This design was run with a modified .lib file in place of the original IHP SG13G2 PDK's. Gate delays, capacitances and power were changed (see the excerpt below), so these are not the results of the original IHP SG13G2. The PDK's .lef, .gds and wire RC files are unchanged.

==> src/rtl/fifo_wr_arbiter_if.sv <==
// Write-port bundle between the requesters, the arbiter and the async-FIFO write side.
// The urgent vector exists only when FIFO_WR_ARB_URGENT_EN is defined.
interface fifo_wr_arbiter_if #(
    parameter int unsigned N_REQ   = 4,
    parameter int unsigned d_width = 8
);
    logic [N_REQ-1:0]         req;
    logic [N_REQ*d_width-1:0] req_data;
    logic                     full;
`ifdef FIFO_WR_ARB_URGENT_EN
    logic [N_REQ-1:0]         urgent;
`endif
    logic [N_REQ-1:0]         grant;
    logic [N_REQ-1:0]         ack;
    logic                     w_en;
    logic [d_width-1:0]       wdata;
    logic                     busy;

`ifdef FIFO_WR_ARB_URGENT_EN
    modport master (
        output req, req_data, full, urgent,
        input  grant, ack, w_en, wdata, busy
    );
    modport slave (
        input  req, req_data, full, urgent,
        output grant, ack, w_en, wdata, busy
    );
`else
    modport master (
        output req, req_data, full,
        input  grant, ack, w_en, wdata, busy
    );
    modport slave (
        input  req, req_data, full,
        output grant, ack, w_en, wdata, busy
    );
`endif
endinterface

==> src/rtl/fifo_wr_arbiter.sv <==
// Round-robin, burst-bounded arbiter sharing one async-FIFO write port (wclk domain).
// Define FIFO_WR_ARB_URGENT_EN to restrict arbitration to urgent requesters when any are pending.
module fifo_wr_arbiter #(
    parameter int unsigned N_REQ     = 4,
    parameter int unsigned d_width   = 8,
    parameter int unsigned BURST_LEN = 4
) (
    input  logic             wclk,
    input  logic             reset,
    fifo_wr_arbiter_if.slave bus
);
    localparam int unsigned IDX_W = (N_REQ > 1) ? $clog2(N_REQ) : 1;
    localparam int unsigned CNT_W = $clog2(BURST_LEN + 1);

    typedef enum logic {StIdle, StBusy} state_e;

    state_e             r_state;
    logic [N_REQ-1:0]   r_grant;
    logic [IDX_W-1:0]   r_owner;
    logic [IDX_W-1:0]   r_last_owner;
    logic [CNT_W-1:0]   r_beat_cnt;

    state_e             w_state_nxt;
    logic [N_REQ-1:0]   w_grant_nxt;
    logic [IDX_W-1:0]   w_owner_nxt;
    logic [IDX_W-1:0]   w_last_nxt;
    logic [CNT_W-1:0]   w_cnt_nxt;

    logic [N_REQ-1:0]   w_elig;
    logic [IDX_W-1:0]   w_start;
    logic [2*N_REQ-1:0] w_elig_dbl;
    logic [N_REQ-1:0]   w_rot;
    logic [IDX_W-1:0]   w_rot_pos;
    logic [IDX_W:0]     w_sum;
    logic [IDX_W-1:0]   w_pick;
    logic [N_REQ-1:0]   w_pick_onehot;
    logic               w_busy;
    logic               w_owner_req;
    logic               w_beat;
    logic               w_last_beat;
    logic [d_width-1:0] w_wdata;

`ifdef FIFO_WR_ARB_URGENT_EN
    logic [N_REQ-1:0]   w_urg;
    assign w_urg  = bus.req & bus.urgent;
    assign w_elig = (|w_urg) ? w_urg : bus.req;
`else
    assign w_elig = bus.req;
`endif

    // Rotate so the requester after the last owner sits at bit 0, then take the lowest set bit.
    assign w_start    = (r_last_owner == IDX_W'(N_REQ - 1)) ? '0 : r_last_owner + 1'b1;
    assign w_elig_dbl = {w_elig, w_elig} >> w_start;
    assign w_rot      = w_elig_dbl[N_REQ-1:0];

    always_comb begin
        w_rot_pos = '0;
        for (int i = N_REQ - 1; i >= 0; i--) begin
            if (w_rot[i]) begin
                w_rot_pos = IDX_W'(i);
            end
        end
    end

    assign w_sum  = {1'b0, w_start} + {1'b0, w_rot_pos};
    assign w_pick = (w_sum >= (IDX_W + 1)'(N_REQ)) ? IDX_W'(w_sum - (IDX_W + 1)'(N_REQ))
                                                   : IDX_W'(w_sum);
    assign w_pick_onehot = {{(N_REQ - 1){1'b0}}, 1'b1} << w_pick;

    assign w_busy      = (r_state == StBusy);
    assign w_owner_req = bus.req[r_owner];
    assign w_beat      = w_busy & w_owner_req & ~bus.full;
    assign w_last_beat = (r_beat_cnt == CNT_W'(BURST_LEN - 1));

    // Grant is one-hot or zero, so an AND-OR mux selects the owner's data or yields 0 when idle.
    always_comb begin
        w_wdata = '0;
        for (int i = 0; i < N_REQ; i++) begin
            if (r_grant[i]) begin
                w_wdata = w_wdata | bus.req_data[i*d_width +: d_width];
            end
        end
    end

    always_comb begin
        w_state_nxt = r_state;
        w_grant_nxt = r_grant;
        w_owner_nxt = r_owner;
        w_last_nxt  = r_last_owner;
        w_cnt_nxt   = r_beat_cnt;
        unique case (r_state)
            StIdle: begin
                if (|w_elig) begin
                    w_state_nxt = StBusy;
                    w_owner_nxt = w_pick;
                    w_grant_nxt = w_pick_onehot;
                    w_cnt_nxt   = '0;
                end
            end
            StBusy: begin
                if (!w_owner_req) begin
                    w_state_nxt = StIdle;
                    w_grant_nxt = '0;
                    w_last_nxt  = r_owner;
                end else if (w_beat) begin
                    w_cnt_nxt = r_beat_cnt + 1'b1;
                    if (w_last_beat) begin
                        w_state_nxt = StIdle;
                        w_grant_nxt = '0;
                        w_last_nxt  = r_owner;
                    end
                end
            end
        endcase
    end

    always_ff @(posedge wclk) begin
        if (reset) begin
            r_state      <= StIdle;
            r_grant      <= '0;
            r_owner      <= '0;
            r_last_owner <= IDX_W'(N_REQ - 1);
            r_beat_cnt   <= '0;
        end else begin
            r_state      <= w_state_nxt;
            r_grant      <= w_grant_nxt;
            r_owner      <= w_owner_nxt;
            r_last_owner <= w_last_nxt;
            r_beat_cnt   <= w_cnt_nxt;
        end
    end

    assign bus.grant = r_grant;
    assign bus.busy  = w_busy;
    assign bus.w_en  = w_beat;
    assign bus.ack   = w_beat ? r_grant : '0;
    assign bus.wdata = w_wdata;

    a_no_write_when_full: assert property (@(posedge wclk) !(bus.w_en && bus.full));
    a_ack_onehot0:        assert property (@(posedge wclk) $onehot0(bus.ack));
    a_grant_onehot0:      assert property (@(posedge wclk) disable iff (reset) $onehot0(r_grant));
    a_burst_bound:        assert property (@(posedge wclk) disable iff (reset)
                                           r_beat_cnt <= CNT_W'(BURST_LEN));
endmodule
==> src/flat_wrapper.sv <==
// flat-port wrapper written by rule: the top's interface ports become plain ports
module fifo_wr_arbiter_flat 
#(
    parameter int unsigned N_REQ     = 4,
    parameter int unsigned d_width   = 8,
    parameter int unsigned BURST_LEN = 4
)
  (wclk, reset, bus_req, bus_req_data, bus_full, bus_grant, bus_ack, bus_w_en, bus_wdata, bus_busy);
  fifo_wr_arbiter_if #(.N_REQ(N_REQ), .d_width(d_width)) bus_i ();
  input  logic wclk;
  input  logic reset;
  input wire logic [$bits(bus_i.req)-1:0] bus_req;
  input wire logic [$bits(bus_i.req_data)-1:0] bus_req_data;
  input wire logic [$bits(bus_i.full)-1:0] bus_full;
  output wire logic [$bits(bus_i.grant)-1:0] bus_grant;
  output wire logic [$bits(bus_i.ack)-1:0] bus_ack;
  output wire logic [$bits(bus_i.w_en)-1:0] bus_w_en;
  output wire logic [$bits(bus_i.wdata)-1:0] bus_wdata;
  output wire logic [$bits(bus_i.busy)-1:0] bus_busy;
  assign bus_i.req = bus_req;
  assign bus_i.req_data = bus_req_data;
  assign bus_i.full = bus_full;
  assign bus_grant = bus_i.grant;
  assign bus_ack = bus_i.ack;
  assign bus_w_en = bus_i.w_en;
  assign bus_wdata = bus_i.wdata;
  assign bus_busy = bus_i.busy;
  fifo_wr_arbiter #(.N_REQ(N_REQ), .d_width(d_width), .BURST_LEN(BURST_LEN)) u_core (.wclk(wclk), .reset(reset), .bus(bus_i));
endmodule
==> config.mk <==
export PLATFORM = ihp-sg13g2
export DESIGN_NAME = fifo_wr_arbiter_flat
export DESIGN_NICKNAME = d
export VERILOG_FILES = /design/src/rtl/fifo_wr_arbiter_if.sv /design/src/rtl/fifo_wr_arbiter.sv /design/src/flat_wrapper.sv
export SDC_FILE = /design/constraint.sdc
export NUM_CORES = 1
export LEC_CHECK = 0
export ABC_CLOCK_PERIOD_IN_PS = 1400
export BUFFER_PORTS_ARGS = -buffer_cell sg13g2_buf_2
export CELL_PAD_IN_SITES_DETAIL_PLACEMENT = 0
export CELL_PAD_IN_SITES_GLOBAL_PLACEMENT = 1
export CORE_MARGIN = 20
export CORE_UTILIZATION = 33
export DETAILED_ROUTE_END_ITERATION = 8
export GPL_ROUTABILITY_DRIVEN = 0
export LIB_FILES = /design/modified/sg13g2_stdcell_typ_1p20V_25C.lib
export PLACE_DENSITY_LB_ADDON = 0.1
export SYNTH_ARGS = -nofsm -noshare
export SYNTH_HDL_FRONTEND = slang
export SYNTH_SLANG_ARGS = --single-unit
==> constraint.sdc <==
create_clock -name wclk -period 1.4 [get_ports wclk]
set_input_delay 0.28 -clock wclk [delete_from_list [all_inputs] [get_ports wclk]]
set_output_delay 0.28 -clock wclk [all_outputs]
set_load 0.05 [all_outputs]
==> ihp-sg13g2_excerpts/config.mk <==
# Excerpt of ihp-sg13g2/config.mk
# The design's config.mk overrides what is set with ?=.
export DONT_USE_CELLS += \
sg13g2_lgcp_1 \
sg13g2_sighold \
sg13g2_slgcp_1 \
sg13g2_dfrbp_2
export MIN_ROUTING_LAYER    ?= Metal2
export MAX_ROUTING_LAYER    ?= Metal5
==> ihp-sg13g2_excerpts/tech.lef <==
# Excerpt of ihp-sg13g2/lef/sg13g2_tech.lef
LAYER Metal2
  TYPE ROUTING ;
  DIRECTION VERTICAL ;
  PITCH 0.48 ;
  WIDTH 0.20 ;
END Metal2
LAYER Metal3
  TYPE ROUTING ;
  DIRECTION HORIZONTAL ;
  PITCH 0.42 ;
  WIDTH 0.20 ;
END Metal3
LAYER Metal4
  TYPE ROUTING ;
  DIRECTION VERTICAL ;
  PITCH 0.48 ;
  WIDTH 0.20 ;
END Metal4
LAYER Metal5
  TYPE ROUTING ;
  DIRECTION HORIZONTAL ;
  PITCH 0.42 ;
  WIDTH 0.20 ;
END Metal5
# Excerpt of ihp-sg13g2/lef/sg13g2_stdcell.lef
SITE CoreSite
  CLASS CORE ;
  SIZE 0.48 BY 3.78 ;
END CoreSite
==> ihp-sg13g2_excerpts/setRC.tcl <==
# Excerpt of ihp-sg13g2/setRC.tcl
# Resistance in kohm and capacitance in pF, per um of wire. Final timing uses extracted values instead.
set_layer_rc -layer Metal2 -resistance 2.53519E-03 -capacitance 1.69121E-04
set_layer_rc -layer Metal3 -resistance 1.54329E-03 -capacitance 1.82832E-04
set_layer_rc -layer Metal4 -resistance 6.31424E-04 -capacitance 1.66454E-04
set_layer_rc -layer Metal5 -resistance 6.84051E-04 -capacitance 8.57431E-05
set_wire_rc -signal -resistance 2.07259E-03 -capacitance 1.73072E-04
set_wire_rc -clock -resistance 2.48603E-03 -capacitance 1.44812E-04
==> ihp-sg13g2_excerpts/modified/cells.lib <==
/* modified .lib: these are not the original PDK's values */
/* Excerpt of the modified library that the flow read. Cells: for some kinds of gate, the type with
   the most instances after synthesis of the first run. Some cells of the worst setup path after
   layout of the first run are included. Delay tables are given for some arcs of that path, cut to
   the rows and columns near its slews and loads. Of an arc's conditions, only those that set its
   delay on the path are kept. Further tables are examples, with their first few index points only.
   Everything else is left out. */
/* /design/modified/sg13g2_stdcell_typ_1p20V_25C.lib (modified) */
library (sg13g2_stdcell_typ_1p20V_25C) {
  delay_model : table_lookup;
  capacitive_load_unit (1,pf);
  leakage_power_unit : "1pW";
  time_unit : "1ns";
  voltage_unit : "1V";
  nom_voltage : 1.2;
  power_lut_template (POWER_7x7ds1) {
    variable_1 : input_transition_time;
    variable_2 : total_output_net_capacitance;
  }
  lu_table_template (TIMING_DELAY_7x7ds1) {
    variable_1 : input_net_transition;
    variable_2 : total_output_net_capacitance;
  }
  power_lut_template (passive_POWER_7x1ds1) {
    variable_1 : input_transition_time;
  }
  cell (sg13g2_a22oi_1) {
    area : 10.8486;
    cell_leakage_power : 309.669;
    pin (Y) {
      direction : "output";
      function : "!((A1*A2)+(B1*B2))";
      timing () {
        related_pin : "A1";
        timing_sense : negative_unate;
        timing_type : combinational;
        cell_rise (TIMING_DELAY_7x7ds1) {
          index_1 ("0.0186, 0.0966, 0.174");
          index_2 ("0.001, 0.0234, 0.039");
          values ( \
            "0.0767869, 0.263481, 0.391552", \
            "0.11648, 0.310776, 0.439376", \
            "0.140084, 0.350142, 0.479893" \
          );
        }
      }
      internal_power () {
        related_pin : "B2";
        rise_power (POWER_7x7ds1) {
          index_1 ("0.0186, 0.0966, 0.174");
          index_2 ("0.001, 0.0234, 0.039");
          values ( \
            "0.00259161, 0.00283633, 0.00282452", \
            "0.0023264, 0.00260987, 0.00267038", \
            "0.00237889, 0.00259043, 0.00258189" \
          );
        }
      }
    }
    pin (A1) {
      direction : "input";
      capacitance : 0.00226564;
    }
    pin (A2) {
      direction : "input";
      capacitance : 0.00225985;
    }
    pin (B1) {
      direction : "input";
      capacitance : 0.00221765;
    }
    pin (B2) {
      direction : "input";
      capacitance : 0.00220123;
    }
  }
  cell (sg13g2_and2_1) {
    area : 9.072;
    cell_leakage_power : 266.963;
    pin (X) {
      direction : "output";
      function : "(A*B)";
    }
    pin (A) {
      direction : "input";
      capacitance : 0.00200862;
    }
    pin (B) {
      direction : "input";
      capacitance : 0.00200353;
    }
  }
  cell (sg13g2_and2_2) {
    area : 10.8864;
    pin (X) {
      direction : "output";
      function : "(A*B)";
      timing () {
        related_pin : "A";
        timing_sense : positive_unate;
        timing_type : combinational;
        cell_fall (TIMING_DELAY_7x7ds1) {
          index_1 ("0.0186, 0.0966");
          index_2 ("0.001, 0.0468");
          values ( \
            "0.0983055, 0.188652", \
            "0.1521, 0.243934" \
          );
        }
      }
    }
    pin (A) {
      direction : "input";
      capacitance : 0.00200553;
    }
    pin (B) {
      direction : "input";
      capacitance : 0.00201704;
    }
  }
  cell (sg13g2_buf_1) {
    area : 7.2576;
    pin (X) {
      direction : "output";
      function : "A";
      timing () {
        related_pin : "A";
        timing_sense : positive_unate;
        timing_type : combinational;
        cell_fall (TIMING_DELAY_7x7ds1) {
          index_1 ("0.0186, 0.0966");
          index_2 ("0.001, 0.0234");
          values ( \
            "0.0542792, 0.111128", \
            "0.0880457, 0.1464" \
          );
        }
      }
    }
    pin (A) {
      direction : "input";
      capacitance : 0.00219549;
    }
  }
  cell (sg13g2_buf_2) {
    area : 9.072;
    cell_leakage_power : 236.008;
    pin (X) {
      direction : "output";
      function : "A";
    }
    pin (A) {
      direction : "input";
      capacitance : 0.00254068;
    }
  }
  cell (sg13g2_dfrbpq_1) {
    area : 48.9888;
    cell_leakage_power : 1276.29;
    pin (Q) {
      direction : "output";
      function : "IQ";
    }
    pin (CLK) {
      direction : "input";
      capacitance : 0.00274198;
      internal_power () {
        rise_power (passive_POWER_7x1ds1) {
          index_1 ("0.0186, 0.0966, 0.174");
          values ( \
            "0.0079537, 0.00767556, 0.00769457" \
          );
        }
      }
    }
    pin (D) {
      direction : "input";
      capacitance : 0.00140542;
    }
    pin (RESET_B) {
      direction : "input";
      capacitance : 0.00503579;
    }
    ff (IQ,IQN) {
      clear : "RESET_B'";
      clocked_on : "CLK";
      next_state : "D";
    }
  }
  cell (sg13g2_dfrbpq_2) {
    area : 50.8032;
    pin (Q) {
      direction : "output";
      function : "IQ";
      timing () {
        related_pin : "CLK";
        timing_sense : non_unate;
        timing_type : rising_edge;
        cell_rise (TIMING_DELAY_7x7ds1) {
          index_1 ("0.0186, 0.0966, 0.174");
          index_2 ("0.001, 0.0468, 0.078");
          values ( \
            "0.189251, 0.270347, 0.319569", \
            "0.231682, 0.312767, 0.361951", \
            "0.260708, 0.341775, 0.390913" \
          );
        }
      }
    }
    pin (CLK) {
      direction : "input";
      capacitance : 0.00275127;
    }
    pin (D) {
      direction : "input";
      capacitance : 0.00140905;
    }
    pin (RESET_B) {
      direction : "input";
      capacitance : 0.00507941;
    }
    ff (IQ,IQN) {
      clear : "RESET_B'";
      clocked_on : "CLK";
      next_state : "D";
    }
  }
  cell (sg13g2_inv_1) {
    area : 5.4432;
    cell_leakage_power : 90.0946;
    pin (Y) {
      direction : "output";
      function : "!(A)";
      timing () {
        related_pin : "A";
        timing_sense : negative_unate;
        timing_type : combinational;
        cell_rise (TIMING_DELAY_7x7ds1) {
          index_1 ("0.0186, 0.0966, 0.174");
          index_2 ("0.001, 0.0234");
          values ( \
            "0.0285849, 0.118007", \
            "0.0553684, 0.177057", \
            "0.0687484, 0.223832" \
          );
        }
      }
    }
    pin (A) {
      direction : "input";
      capacitance : 0.0030395;
    }
  }
  cell (sg13g2_mux2_1) {
    area : 18.144;
    cell_leakage_power : 463.117;
    pin (X) {
      direction : "output";
      function : "(!S*A0)+(S*A1)";
    }
    pin (A0) {
      direction : "input";
      capacitance : 0.00214102;
    }
    pin (A1) {
      direction : "input";
      capacitance : 0.00222115;
    }
    pin (S) {
      direction : "input";
      capacitance : 0.00388874;
    }
  }
  cell (sg13g2_mux4_1) {
    area : 38.1024;
    pin (X) {
      direction : "output";
      function : "(A0*(!S0*!S1))+(A1*(S0*!S1))+(A2*(!S0*S1))+(A3*(S0*S1))";
      timing () {
        related_pin : "S0";
        timing_sense : negative_unate;
        timing_type : combinational;
        when : "(A2 * !A3 * S1)";
        cell_fall (TIMING_DELAY_7x7ds1) {
          index_1 ("0.0186, 0.0966, 0.174");
          index_2 ("0.001, 0.0234");
          values ( \
            "0.333168, 0.471582", \
            "0.400872, 0.539045", \
            "0.444061, 0.582084" \
          );
        }
      }
    }
    pin (A0) {
      direction : "input";
      capacitance : 0.00214245;
    }
    pin (A1) {
      direction : "input";
      capacitance : 0.002125;
    }
    pin (A2) {
      direction : "input";
      capacitance : 0.00214141;
    }
    pin (A3) {
      direction : "input";
      capacitance : 0.00218896;
    }
    pin (S0) {
      direction : "input";
      capacitance : 0.00635156;
    }
    pin (S1) {
      direction : "input";
      capacitance : 0.0038639;
    }
  }
  cell (sg13g2_nand2_1) {
    area : 7.2576;
    cell_leakage_power : 189.302;
    pin (Y) {
      direction : "output";
      function : "!(A*B)";
      timing () {
        related_pin : "A";
        timing_sense : negative_unate;
        timing_type : combinational;
        cell_rise (TIMING_DELAY_7x7ds1) {
          index_1 ("0.0186, 0.0966");
          index_2 ("0.001, 0.0234");
          values ( \
            "0.0363488, 0.138976", \
            "0.069929, 0.207221" \
          );
        }
      }
      internal_power () {
        related_pin : "B";
        rise_power (POWER_7x7ds1) {
          index_1 ("0.0186, 0.0966, 0.174");
          index_2 ("0.001, 0.0234");
          values ( \
            "0.0015537, 0.00167122", \
            "0.00143219, 0.00156279", \
            "0.00152486, 0.00151367" \
          );
        }
      }
    }
    pin (A) {
      direction : "input";
      capacitance : 0.00230874;
    }
    pin (B) {
      direction : "input";
      capacitance : 0.0023825;
    }
  }
  cell (sg13g2_nor2_1) {
    area : 7.2576;
    cell_leakage_power : 141.799;
    pin (Y) {
      direction : "output";
      function : "!(A+B)";
      timing () {
        related_pin : "A";
        timing_sense : negative_unate;
        timing_type : combinational;
        cell_rise (TIMING_DELAY_7x7ds1) {
          index_1 ("0.0186, 0.0966");
          index_2 ("0.001, 0.0234");
          values ( \
            "0.0373336, 0.153896", \
            "0.0583934, 0.181596" \
          );
        }
      }
    }
    pin (A) {
      direction : "input";
      capacitance : 0.00215888;
    }
    pin (B) {
      direction : "input";
      capacitance : 0.00207253;
    }
  }
  cell (sg13g2_o21ai_1) {
    area : 9.072;
    cell_leakage_power : 191.226;
    pin (Y) {
      direction : "output";
      function : "!((A1+A2)*B1)";
      timing () {
        related_pin : "A1";
        timing_sense : negative_unate;
        timing_type : combinational;
        cell_rise (TIMING_DELAY_7x7ds1) {
          index_1 ("0.0186, 0.0966");
          index_2 ("0.001, 0.0234, 0.039");
          values ( \
            "0.0608258, 0.203501, 0.301195", \
            "0.086767, 0.232989, 0.330942" \
          );
        }
      }
    }
    pin (A1) {
      direction : "input";
      capacitance : 0.00242752;
    }
    pin (A2) {
      direction : "input";
      capacitance : 0.00240523;
    }
    pin (B1) {
      direction : "input";
      capacitance : 0.00231093;
    }
  }
  cell (sg13g2_or2_1) {
    area : 9.072;
    cell_leakage_power : 253.918;
    pin (X) {
      direction : "output";
      function : "(A+B)";
      timing () {
        related_pin : "A";
        timing_sense : positive_unate;
        timing_type : combinational;
        cell_rise (TIMING_DELAY_7x7ds1) {
          index_1 ("0.0186, 0.0966, 0.174");
          index_2 ("0.001, 0.0234, 0.039");
          values ( \
            "0.0501664, 0.108883, 0.147539", \
            "0.0832421, 0.142425, 0.181127", \
            "0.104572, 0.164529, 0.203195" \
          );
        }
      }
    }
    pin (A) {
      direction : "input";
      capacitance : 0.00202437;
    }
    pin (B) {
      direction : "input";
      capacitance : 0.00188364;
    }
  }
  cell (sg13g2_tiehi) {
    area : 7.2576;
    cell_leakage_power : 157.359;
    pin (L_HI) {
      direction : "output";
      function : "1";
    }
  }
  cell (sg13g2_xnor2_1) {
    area : 14.5152;
    cell_leakage_power : 465.493;
    pin (Y) {
      direction : "output";
      function : "!(A^B)";
      timing () {
        related_pin : "A";
        timing_sense : non_unate;
        timing_type : combinational;
        cell_rise (TIMING_DELAY_7x7ds1) {
          index_1 ("0.0186, 0.0966, 0.174");
          index_2 ("0.001, 0.0234, 0.039");
          values ( \
            "0.0815942, 0.279622, 0.414521", \
            "0.122907, 0.327875, 0.463319", \
            "0.148571, 0.369551, 0.506165" \
          );
        }
      }
    }
    pin (A) {
      direction : "input";
      capacitance : 0.00416012;
    }
    pin (B) {
      direction : "input";
      capacitance : 0.00376535;
    }
  }
}
(results with the modified .lib)
[Cells and area after synthesis of the first run, for the excerpt's cell types]
Instances and area
  a22oi_1: number 16, area 173.6 µm²
  nand2_1: number 16, area 116.1 µm²
  dfrbpq_1: number 12, area 587.9 µm²
  nor2_1: number 10, area 72.6 µm²
  and2_1: number 9, area 81.6 µm²
  o21ai_1: number 8, area 72.6 µm²
  inv_1: number 4, area 21.8 µm²
  or2_1: number 3, area 27.2 µm²
  mux2_1: number 2, area 36.3 µm²
  mux4_1: number 1, area 38.1 µm²
  xnor2_1: number 1, area 14.5 µm²
  buf_2: number 1, area 9.1 µm²
  tiehi: number 1, area 7.3 µm²
  types not in the excerpt (12): number 35, area 359.3 µm²
  all cells: number 119, area 1617.8 µm²

[Slew, load and delay along the final worst setup path of the first run]
Loads are pin plus wire capacitance. Wire resistance can move a delay away from a plain table lookup.
Launch
  path type: reg-to-output
  launch clock arrival: 0.1768 ns
Arcs
  dfrbpq_2: timing arc CLK -> Q, transitions rise -> rise, input wire delay 0.0000 ns, slew at the input 0.0484 ns, fanout 2, load 0.0115 pF, arc delay 0.2240 ns, output arrival 0.4008 ns
  mux4_1: timing arc S0 -> X, transitions rise -> fall, input wire delay 0.0001 ns, slew at the input 0.0422 ns, fanout 2, load 0.0070 pF, arc delay 0.3909 ns, output arrival 0.7918 ns
  and2_2: timing arc A -> X, transitions fall -> fall, input wire delay 0.0001 ns, slew at the input 0.0839 ns, fanout 5, load 0.0155 pF, arc delay 0.1722 ns, output arrival 0.9640 ns
  buf_1: timing arc A -> X, transitions fall -> fall, input wire delay 0.0002 ns, slew at the input 0.0549 ns, fanout 1, load 0.0095 pF, arc delay 0.0918 ns, output arrival 1.0560 ns
  buf_8: timing arc A -> X, transitions fall -> fall, input wire delay 0.0001 ns, slew at the input 0.0402 ns, fanout 5, load 0.0230 pF, arc delay 0.0835 ns, output arrival 1.1396 ns
  buf_8: timing arc A -> X, transitions fall -> fall, input wire delay 0.0001 ns, slew at the input 0.0252 ns, fanout 1, load 0.0536 pF, arc delay 0.0868 ns, output arrival 1.2264 ns
End of the path
  arrival: 1.2274 ns
  data required time: 1.1200 ns
  path slack: -0.1074 ns

(results with the modified .lib)
==> impl_metrics.env, run 1 <==
export IMPL_drc=0
export IMPL_vias_per_cell=5.30
export IMPL_r2r_slack_ns=-0.03
export IMPL_tap_cells=0
export IMPL_grt_usage_pct=5.37
export IMPL_start_util_pct=36.2
export IMPL_ioPinCount=57
export IMPL_clock_path_buffers=2
export IMPL_dieArea_mm2=0.0121
export IMPL_drv_cap=0
export IMPL_crit_fanout=5
export IMPL_synth_seq_area_share_pct=36.3
export IMPL_grt_max_degree=9
export IMPL_synth_flop_cell="dfrbpq_1"
export IMPL_violations="negative setup slack"
export IMPL_worst_pin_slew_ns=0.199
export IMPL_drive_gt1_share_pct=33.6
export IMPL_wl_per_cell_um=21.8
export IMPL_cts_tree="built"
export IMPL_worst_slack_ns=-0.107
export IMPL_path_clk_slew_ns=0.05
export IMPL_critPathTopFamily="multiplexers"
export IMPL_max_slew_margin_rel_pct=92.1
export IMPL_num_vias=1119
export IMPL_timing_hold_ws_ns=0.361
export IMPL_wirelength_um=4610
export IMPL_worst_setup_path_type="reg -> out"
export IMPL_cp_buffers_inverters=3
export IMPL_yosys_register_bits=12
export IMPL_period_minus_slack_ns=1.51
export IMPL_root_buffer="buf_4"
export IMPL_grt_pass1_vias=1136
export IMPL_synth_distinct_cells=25
export IMPL_rsz0062_at_grt="yes"
export IMPL_fill_cells=266
export IMPL_cp_arrival_ns=1.23
export IMPL_diodes=0
export IMPL_dp_hpwl_um=4040
export IMPL_slew_viol_final=0
export IMPL_die_w_um=110
export IMPL_core_area_mm2=0.00447
export IMPL_clock_skew_ns=0.00271
export IMPL_cp_start_kind="register"
export IMPL_numCtsBuffers=3
export IMPL_syn_area_mm2=0.00162
export IMPL_insertion_delay_ns=0.18
export IMPL_grt_overflow=0
export IMPL_synthCells=119
export IMPL_p_leak_nw=335
export IMPL_final_nets=252
export IMPL_cp_end_kind="primary output"
export IMPL_status="finished with violations"
export IMPL_cp_cell_sequence="mux4_1 > and2_2 > buf_1 > buf_8 > buf_8"
export IMPL_place_inst=207
export IMPL_vdd_drop_max_mv=2.88
export IMPL_fmax_ghz=0.663
export IMPL_grt_antenna_before_repair=0
export IMPL_antenna_left=0
export IMPL_finalCritPeriodShare_pct=108
export IMPL_die_h_um=110
export IMPL_synth_area_per_cell_um2=13.6
export IMPL_area_growth_syn_to_layout_pct=55.8
export IMPL_crit_top_cell="buf_8"
export IMPL_synth_warnings=1
export IMPL_critPathMaxStageDelay_ns=0.39
export IMPL_layout_cells_non_filler=211
export IMPL_first_iter_violations=32
export IMPL_cp_slowest_cell="mux4_1"
export IMPL_port_buffers=56
export IMPL_powerDensity_mw_per_mm2=312
export IMPL_final_hold_viol_count=0
export IMPL_clock_sinks=12
export IMPL_holdBufCountCts=0
export IMPL_cp_required_ns=1.12
export IMPL_rows=17
export IMPL_drv_fanout=0
export IMPL_setup_viol=6
export IMPL_holdCritPathClass="reg -> reg"
export IMPL_grt_pass1_wl_um=7290
export IMPL_dr_pass1_iters=4
export IMPL_htreeDepth=1
==> tightest hold or removal path, delay by kind of cell (launching register included) <==
| family | cells | cell delay, ns |
|---|---|---|
| AND/OR/NAND/NOR | 1 | 0.06 |
| AO/OA/AOI/OAI | 1 | 0.04 |
| flip-flops | 1 | 0.23 |
==> synthesized netlist by cell type, types with 3 or more instances <==
cell,n,share of area (%)
nor2_1,10,4.5
o21ai_1,8,4.5
nor4_1,3,2.0
a21o_1,4,3.1
inv_1,4,1.3
a22oi_1,16,11
nand2b_1,5,2.8
or2_1,3,1.7
dfrbpq_1,12,36
a21oi_1,9,5.0
nand2_1,16,7.2
and2_1,9,5.0
nor2b_1,4,2.2
==> layout by cell type, fill, tap and decap left out, types with 2 or more instances in the layout <==
master / synthesis / layout
a221oi_1: 2 / 2
buf_4: 0 / 4
dfrbpq_1: 12 / 11
o21ai_1: 8 / 8
buf_2: 1 / 52
inv_1: 4 / 4
a22oi_1: 16 / 16
nand3_1: 2 / 2
or2_1: 3 / 3
a21o_1: 4 / 4
nand4_1: 2 / 2
nor2_1: 10 / 10
mux2_1: 2 / 2
nand2b_1: 5 / 5
a21oi_1: 9 / 8
nand2_1: 16 / 16
buf_8: 0 / 6
and2_2: 0 / 5
buf_1: 0 / 20
nor4_1: 3 / 3
tiehi: 1 / 12
nor2b_1: 4 / 4
and2_1: 9 / 4
==> where the power goes <==
group	switching [mW]	internal [mW]
Clock	0.0742	0.0553
Sequential	0.0156	0.353
Combinational	0.182	0.107
==> registers in the layout, indices dropped and copies added, names as in the netlist <==
signal               flops
u_core.r_last_owner      2
u_core.bus.busy          1
u_core.r_owner           2
u_core.r_beat_cnt        3
u_core.bus.grant         4
==> stage by stage <==
stage / TNS [ns] / power [mW] / cell area [um^2] / util (%) / worst slack [ns]
2_1_floorplan: 0 / 0.547 / 1710 / - / 0.0304
3_3_place_gp: -0.686 / 0.648 / 2370 / 52.9 / -0.0886
3_5_place_dp: -0.780 / 0.652 / 2370 / 52.9 / -0.0929
4_1_cts: -0.584 / 0.784 / 2490 / 55.6 / -0.121
5_1_grt: -1.23 / 0.833 / 2520 / 56.4 / -0.179
6_report: -0.506 / 0.787 / 2520 / 56.4 / -0.107
==> final cells by class <==
type                       instances  area, um^2  share of cell area [%]
multi-input combinational        101        1010                    39.9
timing repair buffer              79         773                    30.6
sequential                        12         590                    23.4
tie                               12        87.1                    3.45
clock buffer                       3        43.5                    1.73
inverter                           4        21.8                   0.863
==> routing by layer <==
layer | wire length, um | GRT usage [%] | vias up
Metal5 | 0 | 0 | -
Metal4 | 35 | 0 | 0
Metal3 | 2090 | 8.48 | 8
Metal2 | 2490 | 13.7 | 493
Metal1 | - | - | 618
==> kinds of logic after synthesis <==
kind of cell,Yosys count,share of synthesized area (%)
compound gates,39,25.2
mux,3,4.60
simple gates,58,30.6
flops,12,36.3
xor+xnor,1,0.897
buf+inv,5,1.91
other cells,1,0.449
==> final timing paths <==
check,from,end,depth (start not counted)
setup / recovery,u_core.r_owner[0],bus_w_en,5
hold / removal,u_core.bus.grant[2],u_core.bus.grant[2],2
setup reg to reg,u_core.r_owner[0],u_core.r_beat_cnt[2],7
hold reg to reg,u_core.bus.grant[2],u_core.bus.grant[2],2
==> timing repair <==
action / 4_1_cts / 5_1_grt
endpoints found under the setup margin: 7 / 13
gates resized for setup: 12 / 5
setup buffers: 0 / 1
pin swaps: 1 / 2
hold endpoints to repair: 0 / 0
Note: power is estimated with default switching activity, not from simulation.
==> run 2: changes to the inputs <==
--- a/config.mk
+++ b/config.mk
@@ -8,12 +8,10 @@
 export ABC_CLOCK_PERIOD_IN_PS = 1400
 export BUFFER_PORTS_ARGS = -buffer_cell sg13g2_buf_2
-export CELL_PAD_IN_SITES_DETAIL_PLACEMENT = 0
-export CELL_PAD_IN_SITES_GLOBAL_PLACEMENT = 1
-export CORE_MARGIN = 20
-export CORE_UTILIZATION = 33
+export CORE_AREA = 18 18 81 84
 export DETAILED_ROUTE_END_ITERATION = 8
+export DIE_AREA = 0 0 99 102
 export GPL_ROUTABILITY_DRIVEN = 0
 export LIB_FILES = /design/modified/sg13g2_stdcell_typ_1p20V_25C.lib
-export PLACE_DENSITY_LB_ADDON = 0.1
+export PLACE_DENSITY = 0.74
 export SYNTH_ARGS = -nofsm -noshare
 export SYNTH_HDL_FRONTEND = slang
==> constraint.sdc (replaced) <==
create_clock -name wclk -period 1.4 [get_ports wclk]
set_input_delay 0.14 -clock wclk [delete_from_list [all_inputs] [get_ports wclk]]
set_output_delay 0.14 -clock wclk [all_outputs]
set_load 0.05 [all_outputs]
(results with the modified .lib)
==> impl_metrics.env, run 2 (synthesized netlist as in run 1, its figures left out) <==
export IMPL_register_area_um2=590
export IMPL_start_util_pct=40.4
export IMPL_r2r_start="u_core.r_owner[0]"
export IMPL_swShare_pct=35.6
export IMPL_r2r_end="u_core.r_beat_cnt[2]"
export IMPL_clock_skew_ns=0.00367
export IMPL_grt_usage_pct=5.97
export IMPL_root_buffer="buf_2"
export IMPL_core_area_mm2=0.00401
export IMPL_r2r_slack_ns=0.01
export IMPL_min_delay_path_depth=4
export IMPL_setup_viol=4
export IMPL_cp_end_kind="primary output"
export IMPL_period_minus_slack_ns=1.47
export IMPL_dr_pass1_iters=4
export IMPL_critPathMaxStageDelay_ns=0.44
export IMPL_drv_cap=0
export IMPL_final_nets=247
export IMPL_cts_tree="built"
export IMPL_fill_cells=213
export IMPL_final_hold_viol_count=0
export IMPL_port_buffers=56
export IMPL_status="finished with violations"
export IMPL_powerDensity_mw_per_mm2=307
export IMPL_cp_startpoint="u_core.r_owner[0]"
export IMPL_dp_slack_ns=-0.0114
export IMPL_drc=0
export IMPL_dr_wl_metal4_um=132
export IMPL_ioPinCount=57
export IMPL_wirelength_metal2_um=2200
export IMPL_clock_power_share_pct=13.2
export IMPL_holdCritPathClass="in -> reg"
export IMPL_crit_fanout=6
export IMPL_worst_slack_ns=-0.0679
export IMPL_insertion_delay_ns=0.18
export IMPL_wl_per_cell_um=21.8
export IMPL_final_common_cell="buf_2"
export IMPL_power_switching_uw=267
export IMPL_layout_common_cells="buf_2 (57), a22oi_1 (16), nand2_1 (16), buf_1 (15), tiehi (12)"
export IMPL_fmax_ghz=0.681
export IMPL_violations="negative setup slack"
export IMPL_cp_slowest_cell="mux4_1"
export IMPL_antenna_left=0
export IMPL_grt_overflow=0
export IMPL_cp_buffers_inverters=1
export IMPL_fin_area_mm2=0.00245
export IMPL_timing_hold_ws_ns=0.221
export IMPL_whs_endpoint="u_core.bus.grant[2]"
export IMPL_diodes=0
export IMPL_power_frac_seq_pct=48.8
export IMPL_tap_cells=0
export IMPL_crit_top_cell="and2_2"
export IMPL_numCtsBuffers=3
export IMPL_grt_antenna_before_repair=0
export IMPL_critPathTopFamily="multiplexers"
export IMPL_wl_metal3_um=2150
export IMPL_max_slew_margin_rel_pct=90.6
export IMPL_fin_util_pct=61.0
export IMPL_htreeDepth=1
export IMPL_multiInputGateArea_mm2=0.00101
export IMPL_holdBufCountCts=0
export IMPL_grt_pass1_vias=1060
export IMPL_vias_per_cell=5.41
export IMPL_largest_reg_flops=4
export IMPL_cp_cell_sequence="mux4_1 > and2_2 > and2_2 > buf_8"
export IMPL_dieArea_mm2=0.0101
export IMPL_hold_start="reset"
export IMPL_drive_gt1_share_pct=34.0
export IMPL_cp_arrival_ns=1.33
export IMPL_die_w_um=99
export IMPL_p_leak_nw=281
export IMPL_clock_path_buffers=2
export IMPL_rows=17
export IMPL_finalCritPeriodShare_pct=105
export IMPL_p_int_uw=483
export IMPL_clock_sinks=12
export IMPL_grt_pass1_wl_um=6730
export IMPL_grt_max_degree=9
export IMPL_slew_viol_final=0
export IMPL_area_growth_syn_to_layout_pct=51.2
export IMPL_num_vias=1114
export IMPL_cp_required_ns=1.26
export IMPL_die_h_um=102
export IMPL_path_clk_slew_ns=0.07
export IMPL_placed_area_mm2=0.00229
export IMPL_vdd_drop_max_mv=2.51
export IMPL_fin_tns_setup_ns=-0.246
export IMPL_comb_power_share_pct=38.0
export IMPL_cp_start_kind="register"
export IMPL_r2r_cells=6
export IMPL_dp_hpwl_um=3780
export IMPL_rsz0062_at_grt="yes"
export IMPL_first_iter_violations=67
export IMPL_wirelength_um=4490
export IMPL_drv_fanout=0
export IMPL_worst_setup_path_type="reg -> out"
export IMPL_worst_pin_slew_ns=0.236
run 2: worst max path at each step:
stage	endpoint	slack (ns)	cells past startpoint
after floorplan	bus_ack[0]	0.06	4
after global placement	u_core.r_beat_cnt[1]	0.08	4
after detailed placement	u_core.r_beat_cnt[1]	-0.01	4
after CTS	bus_ack[3]	-0.07	4
after global routing	bus_ack[3]	-0.17	4
final	bus_ack[1]	-0.07	4
run 2: power by group through the flow:
stage	clock network [mW]	logic, mW	registers [mW]
3_5_place_dp	0	0.271	0.372
3_3_place_gp	0	0.267	0.371
4_1_cts	0.102	0.278	0.366
2_1_floorplan	0	0.152	0.394
5_1_grt	0.120	0.311	0.368
6_report	0.0990	0.285	0.366
run 2: per-stage QoR:
stage               total power, mW  cells
floorplan                     0.546    130
global placement              0.638    198
detailed placement            0.643    198
CTS                           0.746    204
global route                  0.799    206
finish                        0.751    206
run 2: metal layers:
layer,global-route usage (%),share of wire [%]
Metal3,8.99,48
Metal2,15.5,49
Metal4,0,2.9
Metal5,0,0
run 2: final cells by class:
| cell class | instances | share of cell area, % |
|---|---|---|
| inverters | 4 | 0.890 |
| flip-flops and latches | 12 | 24.1 |
| tie cells | 12 | 3.56 |
| clock buffers | 3 | 1.11 |
| repair buffers | 74 | 28.9 |
| multi-input cells | 101 | 41.4 |
run 2: worst reg2reg max path, delay by kind of cell, from the launching register on:
kind	cells	stage delay, ns
mux	1	0.44
buf+inv	1	0.10
flops	1	0.25
simple gates	2	0.28
compound gates	2	0.18
run 2: repair_timing:
| item | 4_1_cts | 5_1_grt |
|---|---|---|
| setup buffers | 3 | 2 |
| endpoints found under the hold margin | 0 | 0 |
| endpoints found under the setup margin | 7 | 15 |
| pin swaps | 3 | 3 |
| resized for setup | 12 | 3 |
